### config.mk
export PLATFORM = asap7
export DESIGN_NAME = chia9bit_seq
export DESIGN_NICKNAME = d
export VERILOG_FILES = /design/src/rtl/chia9bit_seq.sv
export SDC_FILE = /design/constraint.sdc
export NUM_CORES = 1
export LEC_CHECK = 0
export BUFFER_PORTS_ARGS = -buffer_cell BUFx2_ASAP7_75t_R
export CAP_MARGIN = 20
export CORE_ASPECT_RATIO = 1.5
export CORE_UTILIZATION = 55
export CORNER = BC
export DETAILED_ROUTE_END_ITERATION = 8
export PLACE_DENSITY = 0.76
export SLEW_MARGIN = 20
export SYNTH_ARGS = -nofsm -noshare
export SYNTH_HDL_FRONTEND = slang
export SYNTH_SLANG_ARGS = --single-unit
### constraint.sdc
# times in ps, capacitances in fF
create_clock -name clk -period 320 [get_ports clk]
set_clock_uncertainty 15 [all_clocks]
set_input_delay 0 -clock clk [delete_from_list [all_inputs] [get_ports clk]]
set_output_delay 0 -clock clk [all_outputs]
set_load 2 [all_outputs]
### src/rtl/chia9bit_seq.sv
// Sequential restoring divider: WN-bit dividend by WD-bit divisor, one quotient bit per clock.
// Optional divide-by-zero short cut and dz flag: define CHIA_DIV_ZERO_DETECT_EN.
module chia9bit_seq #(
  parameter int unsigned WN = 9,
  parameter int unsigned WD = 4
) (
  input  logic          clk,
  input  logic          rst_n,
  input  logic          start,
  input  logic [WN-1:0] dividend,
  input  logic [WD-1:0] divisor,
  output logic          busy,
  output logic          done,
  output logic [WN-1:0] q,
  output logic [WD-1:0] r
`ifdef CHIA_DIV_ZERO_DETECT_EN
  ,
  output logic          dz
`endif
);

  localparam int unsigned CW = $clog2(WN);

  typedef enum logic [1:0] {IDLE, RUN, FIN} state_t;

  state_t        state, state_d;
  logic [WN-1:0] sh, sh_d, q_d;
  logic [WD-1:0] pr, pr_d, dvs, dvs_d, r_d;
  logic [CW-1:0] cnt, cnt_d;
  logic          busy_d, done_d;
  logic [WD:0]   pr_sh;
  logic          ge;
  logic [WD-1:0] pr_nx;
  logic [WN-1:0] sh_nx;
  logic          accept;
`ifdef CHIA_DIV_ZERO_DETECT_EN
  logic          dz_d;
`endif

  // One restoring step: the WD+1-bit window absorbs the shifted-in bit, so the compare cannot overflow.
  always_comb begin
    pr_sh = {pr, sh[WN-1]};
    ge    = pr_sh >= {1'b0, dvs};
    pr_nx = ge ? WD'(pr_sh - {1'b0, dvs}) : pr_sh[WD-1:0];
    sh_nx = {sh[WN-2:0], ge};
  end

  assign accept = start && (state != RUN);

  // Next-state and next-output logic.
  always_comb begin
    state_d = state;
    sh_d    = sh;
    pr_d    = pr;
    dvs_d   = dvs;
    cnt_d   = cnt;
    q_d     = q;
    r_d     = r;
    busy_d  = busy;
    done_d  = 1'b0;
`ifdef CHIA_DIV_ZERO_DETECT_EN
    dz_d    = dz;
`endif
    case (state)
      RUN: begin
        pr_d  = pr_nx;
        sh_d  = sh_nx;
        cnt_d = cnt + CW'(1);
        if (cnt == CW'(WN - 1)) begin
          state_d = FIN;
          q_d     = sh_nx;
          r_d     = pr_nx;
          done_d  = 1'b1;
          busy_d  = 1'b0;
        end
      end
      FIN:     state_d = IDLE;
      default: state_d = IDLE;
    endcase

    // A start in IDLE or FIN launches a new operation; FIN's done drops on this edge.
    if (accept) begin
      dvs_d   = divisor;
      sh_d    = dividend;
      pr_d    = '0;
      cnt_d   = '0;
      busy_d  = 1'b1;
      state_d = RUN;
`ifdef CHIA_DIV_ZERO_DETECT_EN
      dz_d    = 1'b0;
      if (divisor == '0) begin
        state_d = FIN;
        busy_d  = 1'b0;
        done_d  = 1'b1;
        q_d     = '1;
        r_d     = '0;
        dz_d    = 1'b1;
      end
`endif
    end
  end

  // State and output registers.
  always_ff @(posedge clk or negedge rst_n) begin
    if (!rst_n) begin
      state <= IDLE;
      sh    <= '0;
      pr    <= '0;
      dvs   <= '0;
      cnt   <= '0;
      q     <= '0;
      r     <= '0;
      busy  <= 1'b0;
      done  <= 1'b0;
`ifdef CHIA_DIV_ZERO_DETECT_EN
      dz    <= 1'b0;
`endif
    end else begin
      state <= state_d;
      sh    <= sh_d;
      pr    <= pr_d;
      dvs   <= dvs_d;
      cnt   <= cnt_d;
      q     <= q_d;
      r     <= r_d;
      busy  <= busy_d;
      done  <= done_d;
`ifdef CHIA_DIV_ZERO_DETECT_EN
      dz    <= dz_d;
`endif
    end
  end

endmodule

Yosys cells after proc, flatten, opt, wreduce, memory -nomap -nowiden
Index checks and enable logic that the tools add are counted.
Operators by class
  order comparisons: 1
  add/subtract/negate cells: 2
  muxes and demuxes: 15
  eq/ne operators: 4
  reduce and logical (&&, ||, !) cells: 5
Operator list (number)
  4-bit two-way mux: 5
  9-bit two-way mux: 2
  2-bit two-way mux: 3
  5-bit by 4-bit greater-or-equal comparator with 1-bit output: 1
  1-bit two-way mux: 5
  4-bit by 1-bit adder with 4-bit output, second input constant: 1
  4-bit equality test, second input constant: 1
  2-bit AND reduction: 2
  2-bit nonzero test: 2
  4-bit subtractor: 1
  3-bit inequality test, second input constant: 1
  2-bit by 1-bit equality test with 1-bit output, second input constant: 1
  2-bit by 1-bit inequality test with 1-bit output, second input constant: 1
  1-bit logical AND: 1
Storage, ports and cells
  bits in registers: 38
  input port bits: 16
  word-level logic and storage cells: 36
  output and inout bits: 15

Depth between registers and ports, before layout
  depth after elaboration: 4
  depth in mapped cells: 8
  mapped depth without buffers: 7

Worst setup path after synthesis
Ideal clock, no wire load.
  path type: reg-to-reg
  from: register dvs[1]
  to: register pr[0]
  library setup time: 14.7 ps
  data required time: 290.3 ps
  arrival: 176.6 ps
  clock period less this slack: 206.2 ps
  slack: 113.8 ps
  stages on the path, launching flop included: 7
  buffers on the path: 0
  cells stage by stage: DFFASRHQNx1 -> INVx1 -> AO22x1 -> OA211x2 -> OR3x1 -> XOR2x2 -> AO21x2
On the way
  word-level cells in the longest chain between the ends: 4
Ends and longest elaborated chain
  from (decl): line 28  | logic [WD-1:0] pr, pr_d, dvs, dvs_d, r_d;
  from (signal assigned): line 122  | dvs <= dvs_d;
  5-bit by 4-bit greater-or-equal comparator with 1-bit output: line 43  | ge = pr_sh >= {1'b0, dvs};
  4-bit two-way mux: line 44  | pr_nx = ge ? WD'(pr_sh - {1'b0, dvs}) : pr_sh[WD-1:0];
  4-bit two-way mux: line 64  | case (state)
  4-bit two-way mux: line 82  | if (accept) begin
  to (signal assigned): line 121  | pr <= pr_d;
  to (decl): line 28
Every way passes these cells. The select of a mux whose other input is x is not followed.
A chain may end at the register's enable or synchronous reset.

Worst setup path after layout
  from: register state[1]
  to: register q[6]
On the way
  word-level cells in the longest chain between the ends: 2
Ends and longest elaborated chain
  from (decl): line 26  | state_t state, state_d;
  from (signal assigned): line 119  | state <= state_d;
  2-bit by 1-bit equality test with 1-bit output: line 64
  2-bit AND reduction (no source line)
  to (signal assigned): line 124  | q <= q_d;
  to (decl): line 14  | output logic [WN-1:0] q,
Every way passes these cells.

==> impl_summary.txt <==
----------------------------------------------------
[Worst setup path]
  Category of the critical setup timing path ... flop to flop
  CP max stage delay ... 59 ps
  Kind of end point of the critical path ... flop
  Top fanout value on the critical path ... 22
  Cell class contributing the biggest share of worst-path delay ... simple AND/OR/NAND/NOR gates
  Buffers and inverters on the worst path ... 1
  Highest-delay cell along the critical path ... OR5x1
  Cell chain of the critical path ... NAND2x1 > OR5x1 > INVx3 > OA21x2
  Type of element launching the critical path ... flop
  Req. time, crit path ... 331 ps
  Data arrival time of the worst path ... 240 ps

[Yosys]
  Synthesized area per cell ... 0.146 µm²
  Number of distinct library cell variants in the gate-level netlist after synthesis ... 31
  Cell count after synthesis ... 196
  Most used standard cells in the synthesized netlist ... DFFASRHQNx1 (38), INVx1 (29), NAND2x1 (22), AO21x1 (13), OA21x2 (13)
  Cell with the most instances after synthesis ... DFFASRHQNx1
  Ys Warns ... 1
  Most area-hungry cell type in the Yosys netlist ... DFFASRHQNx1
  Top cells by area in the synthesized netlist ... DFFASRHQNx1 (50%), NAND2x1 (6.7%), OA211x2 (4.9%)
  Async set-reset flop share out of synthesis ... 1.00
  Sequential share of the synthesized area ... 0.505
  Synthesized cell area ... 28.5 µm²
  Fraction of post-synthesis cell area in the top cell type by area ... 0.505
  Total of flip-flops plus latches after synthesis ... 38
  Post-synth top flop ... DFFASRHQNx1

[Timing]
  Worst-Margin Slew ... 121 ps
  Hold violation count in the final report ... 7
  Peak clock frequency supported by timing ... 4370 MHz
  # setup viols final ... 0
  Hold slack ... -2.87 ps
  Share of the clock period used by the worst path ... 0.715
  Number of pins exceeding their max-slew limit in the final report ... 0
  Final-layout setup total negative slack ... 0 ps
  Worst relative slew slack ... 0.622
  Final setup slack of the worst path ... 91.1 ps
  Setup repair after global routing missed its margin ... false
  Post-route minimum period ... 229 ps

[Pwr]
  Static Leakage ... 0.0188 µW
  Net switching power of the design ... 390 µW
  Comb pwr share ... 0.514
  Clock share of power ... 0.115
  Worst VDD drop ... 11.3 mV
  Switching power as a share of total power ... 0.378
  Sequential share of power ... 0.371
  PD cells ... 27100 nW/µm²
  Internal power ... 642 µW

[Place]
  Post-DP HPWL ... 364 µm
  IO Port Bufs ... 30
  Placement-stage worst setup slack ... 100 ps
  GPL Wtd Cong ... 0.521

[Status]
  Failing checks ... hold timing
  Run status ... complete, but fails checks

[Global route]
  Wire length of the first global-routing pass ... 928 µm
  Overflow left after global routing ... 0
  Maximum number of pins on one net before global-route repair ... 39
  Via count of the first global-routing pass ... 2111
  Overall fraction of global-route tracks in use ... 0.0878

[Drt]
  Via count ... 2211
  DR DRC count ... 0
  Number of vias per cell ... 5.85
  Average wire per standard cell ... 1.49 µm
  Number of nets still failing antenna checks after routing ... 0
  Routed length on M2 ... 179 µm
  Routed length on M3 ... 305 µm
  Drt total wl ... 562 µm
  First-pass iteration count of the detailed router ... 2
  Routed wire length on M4 ... 50 µm
  Number of DRC markers after the initial detailed-route iteration ... 53

[CTS]
  Buffer cell driving the clock tree root ... BUFx2
  Post-CTS Setup Bufs ... 0
  Depth of the CTS H-tree ... 2
  Later-pin clock latency in the skew report ... 39 ps
  Clock tree from TritonCTS ... done
  Number of buffers inserted during clock tree synthesis ... 5
  Clock sinks ... 38
  Maximum count of clock buffers along a single path ... 2
  CTS clk-pin slew, worst paths ... 27 ps

[Flow run]
  Count of max-cap constraint violations ... 0

[Floorplanning]
  Top Ports ... 31
  Initial Util ... 0.567
  Std cell rows ... 32
  Horizontal die dimension ... 7.88 µm
  Die H ... 10.8 µm
  DIE AREA ... 85.3 µm²
  Floorplan Core Area ... 50.4 µm²

[Layout]
  Final Net Count ... 330
  # fillers ... 274
  End-of-flow core utilization ... 0.756
  Final antenna diode count ... 0
  Area Overhead vs Synth ... 33.5%
  Fraction of final layout cells with drive strength greater than 1 ... 0.427

[Hold path]
  Class of the most critical hold timing path ... input pin to asynchronous set/reset pin

----------------------------------------------------
## logic make-up after synthesis
family                   Yosys count  share of synthesized area
adder cells (fa/ha/maj)            1                    0.00715
AO/OA/AOI/OAI                     59                      0.225
other                              1                    0.00153
AND/OR/NAND/NOR                   51                      0.159
buffers and inverters             42                     0.0802
XOR/XNOR                           4                     0.0230
flip-flops                        38                      0.505
## worst reg2reg max path: stages, from the launching register on
cell         delay, ps
DFFASRHQNx1         57
NAND2x1             13
OR5x1               59
INVx3               39
OA21x2              33
## sequential cells by signal (all words and copies together) (netlist names)
| register | cells |
|---|---|
| done | 1 |
| dvs | 4 |
| sh | 9 |
| state | 2 |
| pr | 4 |
| cnt | 4 |
| r | 4 |
| q | 9 |
| busy | 1 |
## path summary, 6_finish.rpt
path	startpoint	endpoint	slack [ps]	depth (start not counted)
setup / recovery	state[1]	q[6]	91	4
hold / removal	rst_n	dvs[2]	-3	4
setup reg to reg	state[1]	q[6]	91	4
hold reg to reg	busy	busy	24	1
max in group asynchronous	rst_n	cnt[1]	266	4
min in group clk	divisor[0]	dvs[0]	1	6
## area by class of cell
type / count / area [µm²] / area share
Sequential cell: 38 / 14.4 / 0.378
Multi-Input combinational cell: 115 / 11.8 / 0.310
Timing Repair Buffer: 82 / 5.99 / 0.157
Tap cell: 64 / 1.87 / 0.0490
Tie cell: 38 / 1.66 / 0.0436
Inverter: 33 / 1.52 / 0.0398
Clock buffer: 8 / 0.846 / 0.0222
## timing repair
| action | 4_1_cts | 5_1_grt |
|---|---|---|
| gates resized for setup | 0 | 0 |
| hold buffers | 51 | 0 |
| setup endpoints to repair | 0 | 0 |
| endpoints found under the hold margin | 53 | 0 |
## power by group through the flow
stage | logic (µW) | clock network [µW] | registers, µW
2_1_floorplan | 440 | 0 | 373
3_5_place_dp | 497 | 0 | 388
4_1_cts | 529 | 119 | 382
6_report | 531 | 119 | 382
3_3_place_gp | 494 | 0 | 387
5_1_grt | 554 | 123 | 388
## layer usage
| layer | GRT usage | up-vias | part of all wire |
|---|---|---|---|
| M5 | 0.0352 | 0 | 0.046 |
| M6 | 0 | 0 | 0 |
| M3 | 0.198 | 128 | 0.54 |
| M4 | 0.0253 | 26 | 0.089 |
| M2 | 0.167 | 1220 | 0.32 |
| M1 | - | 837 | - |
| M7 | 0 | - | 0 |
## per-stage QoR
stage	total power (µW)	cells	area, µm²
2_1_floorplan	813	233	30.2
3_3_place_gp	881	319	33.5
3_5_place_dp	885	319	33.5
4_1_cts	1030	378	38.1
5_1_grt	1060	378	38.1
6_report	1030	378	38.1
## cell usage in the layout, fill, tap and decap left out, drive strengths merged, types with 2 or more instances in the layout
cell type,Yosys,layout
OA21,13,13
INV,33,33
XNOR2,2,2
NOR2,3,3
OR3,7,7
BUF,9,90
AO21,17,17
AND4,2,2
AOI21,9,9
AO22,2,2
TIEHI,1,38
AND2,5,5
DFFASRHQN,38,38
OA211,12,12
NAND2,22,22
AND3,10,10
XOR2,2,2
OAI21,3,3
Power figures use the tool's default switching activity.
